File: config.mk
export PLATFORM = asap7
export DESIGN_NAME = tpu_command_feeder
export DESIGN_NICKNAME = d
export VERILOG_FILES = /design/src/rtl/tpu_command_feeder.sv
export SDC_FILE = /design/constraint.sdc
export NUM_CORES = 1
export LEC_CHECK = 0
export BUFFER_PORTS_ARGS = -buffer_cell BUFx2_ASAP7_75t_R
export CAP_MARGIN = 40
export CORE_ASPECT_RATIO = 0.8
export CORE_MARGIN = 2.5
export CORE_UTILIZATION = 59
export CORNER = BC
export CTS_CLUSTER_SIZE = 20
export DETAILED_ROUTE_END_ITERATION = 16
export PLACE_DENSITY = 0.81
export SYNTH_ARGS = -nofsm -noshare
export SYNTH_HDL_FRONTEND = slang
export SYNTH_SLANG_ARGS = --single-unit
File: constraint.sdc
# times in ps, capacitances in fF
create_clock -name clk_i -period 275 [get_ports clk_i]
set_input_delay 13.75 -clock clk_i [delete_from_list [all_inputs] [get_ports clk_i]]
set_output_delay 13.75 -clock clk_i [all_outputs]
set_load 5 [all_outputs]
File: src/rtl/tpu_command_feeder.sv
// -----------------------------------------------------------------------------
// tpu_command_feeder
// Initiator side of the TPU execute/command/busy interface. Bytes arriving on a
// valid/ready stream are assembled into variable-length commands (length taken
// from the opcode byte). Each complete command is parked in a one-deep pending
// buffer and then issued as a single-cycle execute strobe with a 48-bit command
// word. Because the assembler and the pending buffer are separate, the next
// command can be assembled while the TPU is still busy with the current one.
//
// Ports
//   clk_i            system clock
//   reset_i          synchronous, active-high reset
//   rx_valid_i       rx_data_i carries a byte this cycle
//   rx_data_i[7:0]   command byte
//   rx_ready_o       byte is taken when rx_valid_i & rx_ready_o at posedge
//   execute_o        one-cycle command strobe to the TPU
//   command_o[47:0]  command word, held from execute until the next issue
//   busy_i           TPU busy flag
//   error_unknown_o  one-cycle pulse: an unknown opcode byte was dropped
//   error_timeout_o  one-cycle pulse: a partial command was discarded
//
// Parameters
//   ACK_TIMEOUT   cycles after execute to wait for busy before assuming done
//   BYTE_TIMEOUT  idle cycles tolerated mid-command; 0 disables the timeout
// -----------------------------------------------------------------------------

`ifndef TPU_CLEARSCREEN
`define TPU_CLEARSCREEN 8'h01
`endif
`ifndef TPU_PRINT
`define TPU_PRINT 8'h02
`endif
`ifndef TPU_LOCATE
`define TPU_LOCATE 8'h03
`endif
`ifndef TPU_SETATTR
`define TPU_SETATTR 8'h04
`endif
`ifndef TPU_SETMASK
`define TPU_SETMASK 8'h05
`endif

module tpu_command_feeder #(
   parameter int ACK_TIMEOUT  = 4,
   parameter int BYTE_TIMEOUT = 0
) (
   input  logic        clk_i,
   input  logic        reset_i,
   input  logic        rx_valid_i,
   input  logic [7:0]  rx_data_i,
   output logic        rx_ready_o,
   output logic        execute_o,
   output logic [47:0] command_o,
   input  logic        busy_i,
   output logic        error_unknown_o,
   output logic        error_timeout_o
);

   typedef enum logic [1:0] {
      ST_IDLE      = 2'd0,
      ST_ISSUE     = 2'd1,
      ST_WAIT_ACK  = 2'd2,
      ST_WAIT_DONE = 2'd3
   } state_e;

   // Terminal counts; a zero ACK_TIMEOUT degenerates to a single wait cycle.
   localparam logic [15:0] ACK_LAST = (ACK_TIMEOUT > 0) ? 16'(ACK_TIMEOUT - 1) : 16'd0;
   localparam logic [15:0] TO_LAST  = (BYTE_TIMEOUT > 0) ? 16'(BYTE_TIMEOUT - 1) : 16'd0;
   localparam logic        TO_EN    = (BYTE_TIMEOUT > 0);

   // Command length in bytes for an opcode; 0 marks an unknown opcode.
   function automatic logic [2:0] op_len(input logic [7:0] op);
      logic [2:0] len;
      case (op)
         `TPU_CLEARSCREEN: len = 3'd1;
         `TPU_PRINT:       len = 3'd2;
         `TPU_LOCATE:      len = 3'd3;
         `TPU_SETATTR:     len = 3'd3;
         `TPU_SETMASK:     len = 3'd4;
         default:          len = 3'd0;
      endcase
      return len;
   endfunction

   // Issue FSM state
   state_e        state_q, state_d;
   logic [15:0]   ack_cnt_q, ack_cnt_d;

   // Assembler state
   logic [1:0]    idx_q, idx_d;
   logic [2:0]    len_q, len_d;
   logic [31:0]   asm_q, asm_d;
   logic [15:0]   tcnt_q, tcnt_d;

   // Pending buffer
   logic          pend_valid_q, pend_valid_d;
   logic [31:0]   pend_q, pend_d;

   // Registered outputs
   logic          exec_q, exec_d;
   logic [47:0]   cmd_q, cmd_d;
   logic          err_unk_q, err_unk_d;
   logic          err_to_q, err_to_d;

   // Handshake helpers
   logic [2:0]    first_len_s;
   logic          completes_next_s;
   logic          issue_s;
   logic          rx_ready_s;
   logic          accept_s;
   logic          complete_s;
   logic [31:0]   word_s;

   // Byte handshake: the only case that must stall is a completing byte with
   // nowhere to go (pending full and not leaving this cycle).
   always_comb begin
      first_len_s = op_len(rx_data_i);
      if (idx_q == 2'd0) begin
         completes_next_s = (first_len_s == 3'd1);
      end else begin
         completes_next_s = (({1'b0, idx_q} + 3'd1) == len_q);
      end
      issue_s    = (state_q == ST_IDLE) && pend_valid_q && !busy_i;
      rx_ready_s = !(completes_next_s && pend_valid_q && !issue_s);
      accept_s   = rx_valid_i && rx_ready_s;
      complete_s = accept_s && completes_next_s;
      // Byte k lands in bits [8k+7:8k]; a new command starts from a clean word.
      if (idx_q == 2'd0) begin
         word_s = 32'(rx_data_i);
      end else begin
         word_s = asm_q | (32'(rx_data_i) << {idx_q, 3'b000});
      end
   end

   // Assembler, byte timeout and pending-buffer next state.
   always_comb begin
      idx_d        = idx_q;
      len_d        = len_q;
      asm_d        = asm_q;
      tcnt_d       = tcnt_q;
      pend_valid_d = pend_valid_q;
      pend_d       = pend_q;
      err_unk_d    = 1'b0;
      err_to_d     = 1'b0;

      // An arriving byte takes priority over an expiring timeout.
      if (accept_s) begin
         tcnt_d = 16'd0;
         if (idx_q == 2'd0) begin
            if (first_len_s == 3'd0) begin
               err_unk_d = 1'b1;
            end else if (first_len_s == 3'd1) begin
               idx_d = 2'd0;
               asm_d = 32'd0;
            end else begin
               idx_d = 2'd1;
               len_d = first_len_s;
               asm_d = word_s;
            end
         end else if (complete_s) begin
            idx_d = 2'd0;
            asm_d = 32'd0;
         end else begin
            idx_d = idx_q + 2'd1;
            asm_d = word_s;
         end
      end else if (TO_EN && (idx_q != 2'd0) && !rx_valid_i) begin
         if (tcnt_q == TO_LAST) begin
            idx_d    = 2'd0;
            asm_d    = 32'd0;
            tcnt_d   = 16'd0;
            err_to_d = 1'b1;
         end else begin
            tcnt_d = tcnt_q + 16'd1;
         end
      end else begin
         tcnt_d = tcnt_q;
      end

      // A completing byte refills the slot freed by a same-cycle issue.
      if (complete_s) begin
         pend_valid_d = 1'b1;
         pend_d       = word_s;
      end else if (issue_s) begin
         pend_valid_d = 1'b0;
      end else begin
         pend_valid_d = pend_valid_q;
      end
   end

   // Issue FSM state register.
   always_ff @(posedge clk_i) begin
      if (reset_i) begin
         state_q   <= ST_IDLE;
         ack_cnt_q <= 16'd0;
      end else begin
         state_q   <= state_d;
         ack_cnt_q <= ack_cnt_d;
      end
   end

   // Issue FSM next state; ack_cnt counts cycles spent waiting for busy.
   always_comb begin
      state_d   = state_q;
      ack_cnt_d = 16'd0;
      case (state_q)
         ST_IDLE: begin
            if (issue_s) begin
               state_d = ST_ISSUE;
            end else begin
               state_d = ST_IDLE;
            end
         end
         ST_ISSUE: begin
            state_d = ST_WAIT_ACK;
         end
         ST_WAIT_ACK: begin
            if (busy_i) begin
               state_d = ST_WAIT_DONE;
            end else if (ack_cnt_q == ACK_LAST) begin
               state_d = ST_IDLE;
            end else begin
               state_d   = ST_WAIT_ACK;
               ack_cnt_d = ack_cnt_q + 16'd1;
            end
         end
         ST_WAIT_DONE: begin
            if (!busy_i) begin
               state_d = ST_IDLE;
            end else begin
               state_d = ST_WAIT_DONE;
            end
         end
         default: begin
            state_d = ST_IDLE;
         end
      endcase
   end

   // Issue FSM outputs: strobe in ISSUE, command captured at the issue edge.
   always_comb begin
      exec_d = (state_d == ST_ISSUE);
      if (issue_s) begin
         cmd_d = {16'h0000, pend_q};
      end else begin
         cmd_d = cmd_q;
      end
   end

   // Datapath and output registers.
   always_ff @(posedge clk_i) begin
      if (reset_i) begin
         idx_q        <= 2'd0;
         len_q        <= 3'd0;
         asm_q        <= 32'd0;
         tcnt_q       <= 16'd0;
         pend_valid_q <= 1'b0;
         pend_q       <= 32'd0;
         exec_q       <= 1'b0;
         cmd_q        <= 48'd0;
         err_unk_q    <= 1'b0;
         err_to_q     <= 1'b0;
      end else begin
         idx_q        <= idx_d;
         len_q        <= len_d;
         asm_q        <= asm_d;
         tcnt_q       <= tcnt_d;
         pend_valid_q <= pend_valid_d;
         pend_q       <= pend_d;
         exec_q       <= exec_d;
         cmd_q        <= cmd_d;
         err_unk_q    <= err_unk_d;
         err_to_q     <= err_to_d;
      end
   end

   assign rx_ready_o      = rx_ready_s;
   assign execute_o       = exec_q;
   assign command_o       = cmd_q;
   assign error_unknown_o = err_unk_q;
   assign error_timeout_o = err_to_q;

endmodule

# Yosys cells after proc, flatten, opt, wreduce, memory -nomap -nowiden
# Cells that the tools add are included.
[totals]
regBits = 122
latchBits = 0
mem_bits_rw = 0
rom_bits = 0
in_bits = 12
out_inout_bits = 52
wordCells = 70
n_memories = 0
[op_classes]
add_sub_neg = 3
multipliers = 0
n_div = 0
n_lt_le_gt_ge = 0
eq_ne = 13
shift = 1
muxes = 19
bitwise_logic = 6
n_reduce_logical = 18
[op_table]
columns = ["op", "n"]
rows = [
  ["$mux 32", 5],
  ["$or 32x32->32", 1],
  ["$shl 8x5->32", 1],
  ["$add 16x1->16 const B", 1],
  ["$eq 16x2->1 const B", 1],
  ["$eq 8x2->1 const B", 2],
  ["$eq 8x3->1 const B", 2],
  ["$mux 2", 6],
  ["$pmux 3 s4", 1],
  ["$eq 8x1->1 const B", 1],
  ["$pmux 2 s4", 1],
  ["$logic_and 1x1->1", 6],
  ["$mux 1", 6],
  ["$not 1->1", 5],
  ["$eq 2x1->1 const B", 2],
  ["$eq 2x2->1 const B", 2],
  ["$logic_not 2->1", 2],
  ["$reduce_and 4->1", 1],
  ["$reduce_or 4->1", 1],
  ["$add 2x1->3 const B", 1],
  ["$eq 3x1->1 const B", 1],
  ["$eq 3x3->1", 1],
  ["$logic_not 1->1", 3],
  ["$logic_not 3->1", 1],
  ["other kinds (6)", 6],
]

# Depth between registers and ports, before layout
# Gate-level depths: netlist of the first run.
[depth]
ltp_word = 12
ltp_mapped = 8
ltp_nobuf = 6

# Least setup slack after synthesis of the first run
# Ideal clock, no wire load.
[synth_timing]
path_kind = "reg-to-reg"
start = "reg ack_cnt_q[0]"
end = "reg ack_cnt_q[15]"
setup_time_ps = 14.9
arrival_ps = 230.8
setup_slack_ps = 29.3
stages_incl_launch_ff = 7
path_cell_list = "DFFHQNx1 -> OR4x2 -> OR4x2 -> OR4x2 -> OR3x2 -> XOR2x2 -> AND2x4"
[synth_between]
elab_chain_len = 2
word_cells_on_any_way = 3
[synth_lines]
columns = ["item", "line", "source"]
rows = [
  ["start, declared", "87", "logic [15:0] ack_cnt_q, ack_cnt_d;"],
  ["start signal, assigned", "198", "ack_cnt_q <= ack_cnt_d;"],
  ["branches (longest 2 deep; another with $add 16x1->16)", "--", ""],
]
# Parallel ways; which one is timed is not known.
# A chain may end at the register's enable or synchronous reset.

# Final worst setup path of the first run
[layout_timing]
start = "reg idx_q[0]"
end = "reg pend_q[13]"
[layout_between]
elab_chain_len = 8
word_cells_on_any_way = 12
[layout_lines]
columns = ["item", "line", "source"]
rows = [
  ["start, declared", "90", "logic [1:0] idx_q, idx_d;"],
  ["start signal, assigned", "264", "idx_q <= idx_d;"],
  ["$add 2x1->3", "121", "completes_next_s = (({1'b0, idx_q} + 3'd1) == len_q);"],
  ["$eq 3x3->1", "121", ""],
  ["$mux 1", "118", "if (idx_q == 2'd0) begin"],
  ["$logic_and 1x1->1 (2 in a row)", "124", "rx_ready_s = !(completes_next_s && pend_valid_q && !issue_s);"],
  ["$logic_not 1->1", "124", ""],
  ["$logic_and 1x1->1", "125", "accept_s = rx_valid_i && rx_ready_s;"],
  ["$logic_and 1x1->1", "126", "complete_s = accept_s && completes_next_s;"],
  ["end signal, assigned", "269", "pend_q <= pend_d;"],
  ["end, declared", "97", "logic [31:0] pend_q, pend_d;"],
]
# Parallel ways exist; a longest one is shown, timed or not.

==> flow_summary.yaml, run 1 <==
status:
  status: "complete, no violations"
synthesis:
  asyncSetResetFlopFracSynth: 0
  ys_ff_latch: 122
  synth_area_um2: 79.2
  synthFlopType: "DFFHQNx1"
  syn_inst: 620
  synth_seq_area_share: 0.449
  ys_warn_count: 1
  synth_comb_area_leader: "compound AO/OA/AOI/OAI gates"
  synth.avg_cell_area_um2: 0.128
  synth-adder-area-share: 0
  synth-simple-area-share: 0.180
  synth_cell_types: 34
  synth-compound-area-share: 0.249
  synth_xor_area_frac: 0.00608
drt:
  vias: 5422
  drcViolationCount: 0
  wl_m3_um: 662
  wirelength_m2_um: 571
  viasPerCell: 7.16
  routedWlPerCell_um: 1.96
  drtPass1Iterations: 4
  drt_wl_total_mm: 1.48
  antenna_left: 0
  wl_m4_um: 204
  drtIter0Drc: 194
setup_path:
  crit_arrival_ps: 312
  crit_start: "idx_q[0]$_SDFFE_PP0P_"
  critical_path_class: "flop to flop"
  end_kind: "flop"
  required_ps: 333
  path_max_fanout: 19
  crit_path_start_kind: "flop"
  r2r_start: "idx_q[0]$_SDFFE_PP0P_"
clock_network:
  clkTransAtPathRegs_ps: 11
  numCtsBuffers: 17
  root_buffer: "BUFx4"
  cts_tree: "built"
  clk_latency_ps: 62
  clk_path_buf_depth: 2
  cts_max_level: 4
  clock-sinks: 122
  cts_setup_buffers: 0
sta:
  finalClockSkew_ps: 3.90
  finalSetupTns_ps: 0
  finalMaxSlewViolations: 0
  setup_viol: 0
  period_needed_ps: 254
  timing.final.ws_setup_ps: 21.3
  max-slew-margin-rel: 0.632
  rsz0062_at_grt: "no"
  max_freq_mhz: 3940
  worstMarginPinSlew_ps: 118
  hold_viol: 0
  min_period_over_period: 0.923
global_route:
  overflow: 0
  grt_pass1_vias: 4860
  grt_use_total: 0.0666
  grt_max_degree: 45
  grt_pass1_wl_mm: 2.38
layout:
  syn2layout_area_growth_pct: 12.9
  layout-drive-gt1-share: 0.350
  n_antenna_cell: 0
  nFillCells: 611
  fin_cells: 757
  fin_nets: 682
placement:
  place_ws_ps: 23.1
  routabilityCongestion: 0.535
  port_buffers: 46
  dp_cells: 709
  dpl.hpwl_mm: 1.04
worst_hold_path:
  worstHoldStart: "rx_data_i[4]"
  hold_path.class: "input port to flop"
pwr:
  p_per_area_nw_per_um2: 20000
  p_leak_nw: 60.2
  peakVddDrop_uv: 6100
die:
  die_h_um: 15.4
  initial_core_util: 0.614
  die_x_um: 18.0
  ios: 64
  die-area_um2: 276
  core_um2: 129
  num_rows: 37
job:
  maxCapViolCount: 0
[metal layers]
metal | vias to the layer above | GRT usage | part of all wire
M5 | 0 | 0.0185 | 0.030
M6 | 0 | 0 | 0
M4 | 56 | 0.0353 | 0.14
M2 | 2859 | 0.150 | 0.39
M3 | 363 | 0.122 | 0.45
M7 | - | 0 | 0
M1 | 2144 | - | -
[what timing repair did]
item,in CTS,in global routing
gates resized for setup,0,0
hold endpoints to repair,31,0
hold buffers,16,0
[stage by stage]
| stage | util | hold WS (ps) | area [um2] | power [mW] |
|---|---|---|---|---|
| 6_report | 0.693 | 1.59 | 89.4 | 1.79 |
| 5_1_grt | 0.693 | 0.745 | 89.4 | 1.82 |
| 4_1_cts | 0.693 | 0.164 | 89.4 | 1.79 |
| 3_5_place_dp | 0.637 | 41.9 | 82.1 | 0.930 |
| 3_3_place_gp | 0.637 | 42.2 | 82.1 | 0.927 |
| 2_1_floorplan | - | 23.0 | 79.9 | 0.915 |
[worst max-delay path: stages, from the launching register on]
cell,delay [ps]
DFFHQNx1,53
OR5x1,36
OA211x2,38
OR3x1,43
BUFx6f,28
AO21x1,20
OA211x2,25
[where the power goes]
group	switching [mW]	total, mW	internal [mW]
sequential	0.0170	0.734	0.717
combinational	0.108	0.182	0.0742
clock	0.289	0.872	0.582
total	0.415	1.79	1.37
[logic make-up after synthesis]
| family | count (synthesis) |
|---|---|
| simple gates | 155 |
| other cells | 1 |
| compound gates | 178 |
| buf+inv | 161 |
| xor+xnor | 3 |
| flops | 122 |
[path summary, 6_finish.rpt]
path,to,slack [ps],cells past startpoint
worst max-delay path,pend_q[13]$_SDFFE_PP0P_,21,6
worst min-delay path,asm_q[12]$_SDFFE_PP0P_,2,4
worst max register to register,pend_q[13]$_SDFFE_PP0P_,21,6
worst min register to register,pend_q[5]$_SDFFE_PP0P_,42,1
[Yosys cell counts, types with 9 or more instances]
cell type | instances | area (um2)
DFFHQNx1 | 122 | 35.6
INVx1 | 99 | 4.33
OA211x2 | 59 | 6.88
NAND2x1 | 57 | 4.99
BUFx2 | 53 | 3.86
AO21x1 | 45 | 3.94
OA21x2 | 35 | 3.57
AND3x1 | 32 | 2.80
AND2x2 | 17 | 1.49
OAI21x1 | 13 | 1.52
NOR2x1 | 12 | 1.05
OR3x1 | 9 | 0.787
[layout by cell type, fill, tap and decap left out, drive strengths merged, types with 17 or more instances in the layout]
master | synthesis | layout
AND3 | 32 | 32
AND2 | 18 | 18
NAND2 | 57 | 57
OA21 | 35 | 35
INV | 99 | 104
AO21 | 45 | 45
OA211 | 59 | 59
DFFHQN | 122 | 122
BUF | 62 | 104
TIELO | 1 | 17
[layout make-up]
cell class / instances / area [um2] / share of cell area
clock inverter: 5 / 0.423 / 0.00473
inverter: 99 / 4.33 / 0.0485
multi-input combinational: 336 / 34.5 / 0.386
tap: 74 / 2.16 / 0.0241
clock buffer: 27 / 5.64 / 0.0631
timing repair buffer: 77 / 6.01 / 0.0672
sequential: 122 / 35.6 / 0.398
tie: 17 / 0.744 / 0.00832
[flip-flops by register name (all words and copies together) (netlist names), 2 cells and up]
register and count:
len_q 3, ack_cnt_q 16, pend_q 32, asm_q 32
command_o 32, state_q 2, idx_q 2
(Power assumes the default switching activity.)
==> run 2: changes to the inputs <==
--- a/config.mk
+++ b/config.mk
@@ -8,12 +8,11 @@
 export BUFFER_PORTS_ARGS = -buffer_cell BUFx2_ASAP7_75t_R
 export CAP_MARGIN = 40
 export CORE_ASPECT_RATIO = 0.8
-export CORE_MARGIN = 2.5
-export CORE_UTILIZATION = 59
+export CORE_MARGIN = 1.2
+export CORE_UTILIZATION = 42
 export CORNER = BC
 export CTS_CLUSTER_SIZE = 20
 export DETAILED_ROUTE_END_ITERATION = 16
-export PLACE_DENSITY = 0.81
 export SYNTH_ARGS = -nofsm -noshare
 export SYNTH_HDL_FRONTEND = slang
 export SYNTH_SLANG_ARGS = --single-unit
==> run 2 against run 1 <==
Net effect:
- combinational power is essentially flat
- worst hold slack gained 0.70 ps
- non-clock buffer count grew 2
- fmax shrank 0.72%
- critical path depth grew 2
- final cell count grew 2.1%
==> flow_summary.yaml, run 2 (synthesized netlist as in run 1, its figures left out) <==
drt:
  wl_m3_um: 600
  drt_wl_total_mm: 1.42
  antenna_left: 0
  viasPerCell: 6.72
  wl_m4_um: 97
  routedWlPerCell_um: 1.84
  drtIter0Drc: 152
  drcViolationCount: 0
  wirelength_m2_um: 692
  vias: 5194
  drtPass1Iterations: 4
status:
  status: "complete, no violations"
layout:
  syn2layout_area_growth_pct: 12.5
  final_common_cell: "DFFHQNx1"
  layout-drive-gt1-share: 0.352
  regArea_um2: 35.6
  mostFrequentLayoutCells: "DFFHQNx1, INVx1, BUFx2, OA211x2, NAND2x1"
  fin_nets: 684
  n_antenna_cell: 0
  multi_input_area_um2: 34.5
  nFillCells: 929
setup_path:
  r2r_start: "idx_q[0]$_SDFFE_PP0P_"
  max_stage_delay_ps: 52
  critPathTopFamily: "buffers and inverters"
  path_depth: 8
  end_kind: "flop"
  path_cells: "BUFx3 > NAND2x1 > OA211x2 > OR3x1 > BUFx6f > BUFx3 > AOI211x1 > BUFx2"
  crit_start: "idx_q[0]$_SDFFE_PP0P_"
  crit_path_start_kind: "flop"
  critical-path-slowest-cell: "DFFHQNx1"
  path_common_cell: "BUFx3"
  r2r-end: "pend_q[0]$_SDFFE_PP0P_"
  required_ps: 327
  critical_path_class: "flop to flop"
  critPathBufInv: 4
  crit_arrival_ps: 308
  path_max_fanout: 11
  ff2ff_setup_slack_ps: 19
  crit_path_end: "pend_q[0]$_SDFFE_PP0P_"
  worst-r2r-cell-count: 8
placement:
  port_buffers: 46
  dpl.hpwl_um: 998
  routabilityCongestion: 0.532
sta:
  max-slew-margin-rel: 0.707
  setup_viol: 0
  max_freq_mhz: 3910
  hold_viol: 0
  min_period_over_period: 0.929
  finalClockSkew_ps: 3.38
  worstMarginPinSlew_ps: 93.9
  timing.hold.ws_ps: 2.29
  rsz0062_at_grt: "no"
  period_needed_ps: 256
  finalMaxSlewViolations: 0
  finalSetupTns_ps: 0
clock_network:
  clk_path_buf_depth: 2
  clkTransAtPathRegs_ps: 11
  clk_latency_ps: 61
  root_buffer: "BUFx4"
  cts_max_level: 4
  cts_tree: "built"
  cts_setup_buffers: 0
  clock-sinks: 122
  numCtsBuffers: 17
global_route:
  grt_max_degree: 71
  grt_pass1_wl_mm: 2.26
  overflow: 0
  grt_pass1_vias: 4651
  grt_use_total: 0.0669
die:
  core_um2: 182
  ios: 64
  initial_core_util: 0.436
  die-area_um2: 261
  die_x_um: 17.8
  die_h_um: 14.7
  num_rows: 44
job:
  maxCapViolCount: 0
pwr:
  peakVddDrop_uv: 8310
  p_leak_nw: 59.6
  power_mw: 1.67
  p_per_area_nw_per_um2: 18800
worst_hold_path:
  hold_path.class: "input port to flop"
  worstHoldStart: "rx_data_i[3]"
==> run 2: cell count changes in the layout (fill, tap and decap cells not counted) <==
cell	delta
BUFx12	-1
BUFx2	+3
BUFx24	-2
BUFx3	+1
BUFx4f	+1
BUFx6f	+1
INVx3	+1
INVx5	-2
==> run 2: through the flow <==
stage                     instances  area (um2)  worst slack [ps]  utilization
after detailed placement        725        82.8              27.5        0.456
after global routing            773        89.1              10.2        0.491
final                           773        89.1              19.4        0.491
after CTS                       773        89.1              21.6        0.491
after global placement          725        82.8              32.2        0.456
after floorplan                 636        79.9              29.3            -
==> run 2: layout make-up <==
cell class / instances / share of cell area
Clock buffer: 28 / 0.0547
Clock inverter: 4 / 0.00327
Inverter: 99 / 0.0486
Multi-Input combinational cell: 336 / 0.387
Sequential cell: 122 / 0.399
Tap cell: 88 / 0.0288
Tie cell: 17 / 0.00835
Timing Repair Buffer: 79 / 0.0700
==> run 2: how the worst min path moves through the flow <==
| stage | cells past startpoint | slack, ps | end |
|---|---|---|---|
| global route | 4 | 0.3 | asm_q[11]$_SDFFE_PP0P_ |
| floorplan | 2 | 23 | pend_valid_q$_SDFFE_PP0P_ |
| detailed placement | 2 | 39 | pend_q[5]$_SDFFE_PP0P_ |
| global placement | 2 | 39 | pend_q[4]$_SDFFE_PP0P_ |
| CTS | 4 | 0.4 | asm_q[19]$_SDFFE_PP0P_ |
| finish | 4 | 2 | asm_q[19]$_SDFFE_PP0P_ |
==> run 2: where the power goes <==
group          internal, mW  switching (mW)  leakage, nW  total (mW)
Sequential            0.717          0.0166         20.1       0.734
Combinational        0.0752           0.108         34.9       0.183
Clock                 0.479           0.275         4.65       0.754
==> run 2: worst reg2reg max path, stage delays in order, from the launching register on <==
cell and delay (ps):
DFFHQNx1 52, BUFx3 26, NAND2x1 10, OA211x2 37, OR3x1 46, BUFx6f 28
BUFx3 21, AOI211x1 12, BUFx2 16
==> run 2: what timing repair did <==
item | in CTS | in global routing
hold endpoints to repair | 34 | 0
resized for setup | 0 | 0
hold buffers | 16 | 0
==> run 2: routing by layer <==
| metal | GRT usage | vias up | share of wire |
|---|---|---|---|
| M6 | 0 | 0 | 0 |
| M4 | 0.0237 | 51 | 0.068 |
| M7 | 0 | - | 0 |
| M5 | 0.0183 | 0 | 0.023 |
| M1 | - | 2148 | - |
| M3 | 0.111 | 216 | 0.42 |
| M2 | 0.176 | 2779 | 0.49 |
==> run 3: changes to the inputs <==
--- a/config.mk
+++ b/config.mk
@@ -8,7 +8,6 @@
 export BUFFER_PORTS_ARGS = -buffer_cell BUFx2_ASAP7_75t_R
 export CAP_MARGIN = 40
 export CORE_ASPECT_RATIO = 0.8
-export CORE_MARGIN = 1.2
 export CORE_UTILIZATION = 42
 export CORNER = BC
 export CTS_CLUSTER_SIZE = 20
==> run 3 against run 2 <==
Net effect:
- die area decreased by 4.9%
- utilization decreased by 0.83 points
- design area is 0.54% higher
- sequential cell count did not move
- final cell count increased by 0.52%
- critical path type is now flop to output port
- largest cell class unchanged
- highest routed layer unchanged
==> flow_summary.yaml, run 3 (synthesized netlist as in run 1, its figures left out) <==
setup_path:
  end_kind: "output port"
  required_ps: 261
  crit_start: "idx_q[0]$_SDFFE_PP0P_"
  critical_path_class: "flop to output port"
  r2r_start: "idx_q[0]$_SDFFE_PP0P_"
  crit_path_start_kind: "flop"
  crit_arrival_ps: 243
  path_max_fanout: 19
clock_network:
  root_buffer: "BUFx4"
  cts_tree: "built"
  clkTransAtPathRegs_ps: 11
  cts_max_level: 4
  numCtsBuffers: 17
  clock-sinks: 122
  clk_latency_ps: 62
  cts_resized: 0
  clk_path_buf_depth: 2
die:
  die_h_um: 14.3
  core_um2: 186
  die_x_um: 17.4
  initial_core_util: 0.426
  ios: 64
  die-area_um2: 248
  num_rows: 45
layout:
  layout-drive-gt1-share: 0.354
  mostFrequentLayoutCells: "DFFHQNx1, INVx1, BUFx2, OA211x2, NAND2x1"
  fin_cells: 777
  n_antenna_cell: 0
  syn2layout_area_growth_pct: 13.1
  final_common_cell: "DFFHQNx1"
  fin_nets: 686
sta:
  finalClockSkew_ps: 4.16
  period_needed_ps: 257
  timing.hold.ws_ps: 1.76
  max_freq_mhz: 3890
  setup_viol: 0
  finalMaxSlewViolations: 0
  finalSetupTns_ps: 0
  hold_viol: 0
  worstMarginPinSlew_ps: 86.4
  min_period_over_period: 0.935
  rsz0062_at_grt: "no"
  max-slew-margin-rel: 0.730
drt:
  drtPass1Iterations: 4
  drtIter0Drc: 124
  vias: 5232
  viasPerCell: 6.73
  drcViolationCount: 0
  drt_wl_total_mm: 1.42
  antenna_left: 0
  routedWlPerCell_um: 1.82
worst_hold_path:
  hold_path.class: "input port to flop"
  worstHoldStart: "rx_data_i[3]"
placement:
  dp_cells: 727
  port_buffers: 46
  routabilityCongestion: 0.542
  dpl.hpwl_um: 998
pwr:
  p_per_area_nw_per_um2: 19300
  pwr-share-comb: 0.106
  p_int_mw: 1.31
  switching_share: 0.241
  peakVddDrop_uv: 6140
  p_clk_frac: 0.469
  seqPwrFrac: 0.425
  p_leak_nw: 60.0
  netSwitchingPower_mw: 0.416
global_route:
  grt_max_degree: 43
  grt_pass1_vias: 4772
  overflow: 0
  grt_pass1_wl_mm: 2.31
  grt_use_total: 0.0711
status:
  status: "complete, no violations"
job:
  maxCapViolCount: 0
==> run 3: what timing repair did <==
action,in CTS,in global routing
hold buffers,18,0
endpoints found under the hold margin,33,0
setup buffers,0,0
==> run 3: power by group through the flow <==
stage | Combinational [mW] | Clock, mW | Sequential [mW]
floorplan | 0.163 | 0 | 0.752
global placement | 0.176 | 0 | 0.754
detailed placement | 0.178 | 0 | 0.754
CTS | 0.184 | 0.818 | 0.734
global route | 0.193 | 0.840 | 0.734
finish | 0.183 | 0.809 | 0.733
==> run 3: metrics by stage <==
step	setup WS [ps]	util	total power, mW	instance area (um2)
finish	17.9	0.482	1.73	89.6
detailed placement	17.8	0.445	0.932	82.7
floorplan	29.3	-	0.915	79.9
CTS	17.0	0.482	1.73	89.6
global placement	21.8	0.445	0.929	82.7
global route	9.54	0.482	1.77	89.6
==> run 3: layout make-up <==
class | count | area, um2
fill | 958 | 96.1
sequential | 122 | 35.6
multi-input combinational | 336 | 34.5
timing repair buffer | 81 | 6.27
clock buffer | 25 | 4.96
inverter | 99 | 4.33
tap | 90 | 2.62
tie | 17 | 0.744
clock inverter | 7 | 0.598
==> run 3: critical path: stages, from the launching register on <==
cell	delay [ps]
DFFHQNx1	49
BUFx6f	25
AND2x2	19
OA31x2	27
OR2x2	23
OR2x2	18
BUFx2	19
==> run 3: per-layer routing <==
| layer | vias up | part of all wire | wire [um] | global-route usage |
|---|---|---|---|---|
| M3 | 248 | 0.43 | 614 | 0.123 |
| M6 | 0 | 0 | 0 | 0 |
| M2 | 2788 | 0.45 | 640 | 0.181 |
| M5 | 0 | 0.017 | 24 | 0.0159 |
| M1 | 2152 | - | - | - |
| M4 | 44 | 0.096 | 136 | 0.0301 |
| M7 | - | 0 | 0 | 0 |
==> run 3: worst paths after layout <==
check                                 to  slack [ps]  cells after the start
setup / recovery              rx_ready_o          18                      6
setup reg to reg   asm_q[6]$_SDFFE_PP0P_          21                      7
hold reg to reg   pend_q[2]$_SDFFE_PP0P_          42                      1
hold / removal    asm_q[19]$_SDFFE_PP0P_           2                      4
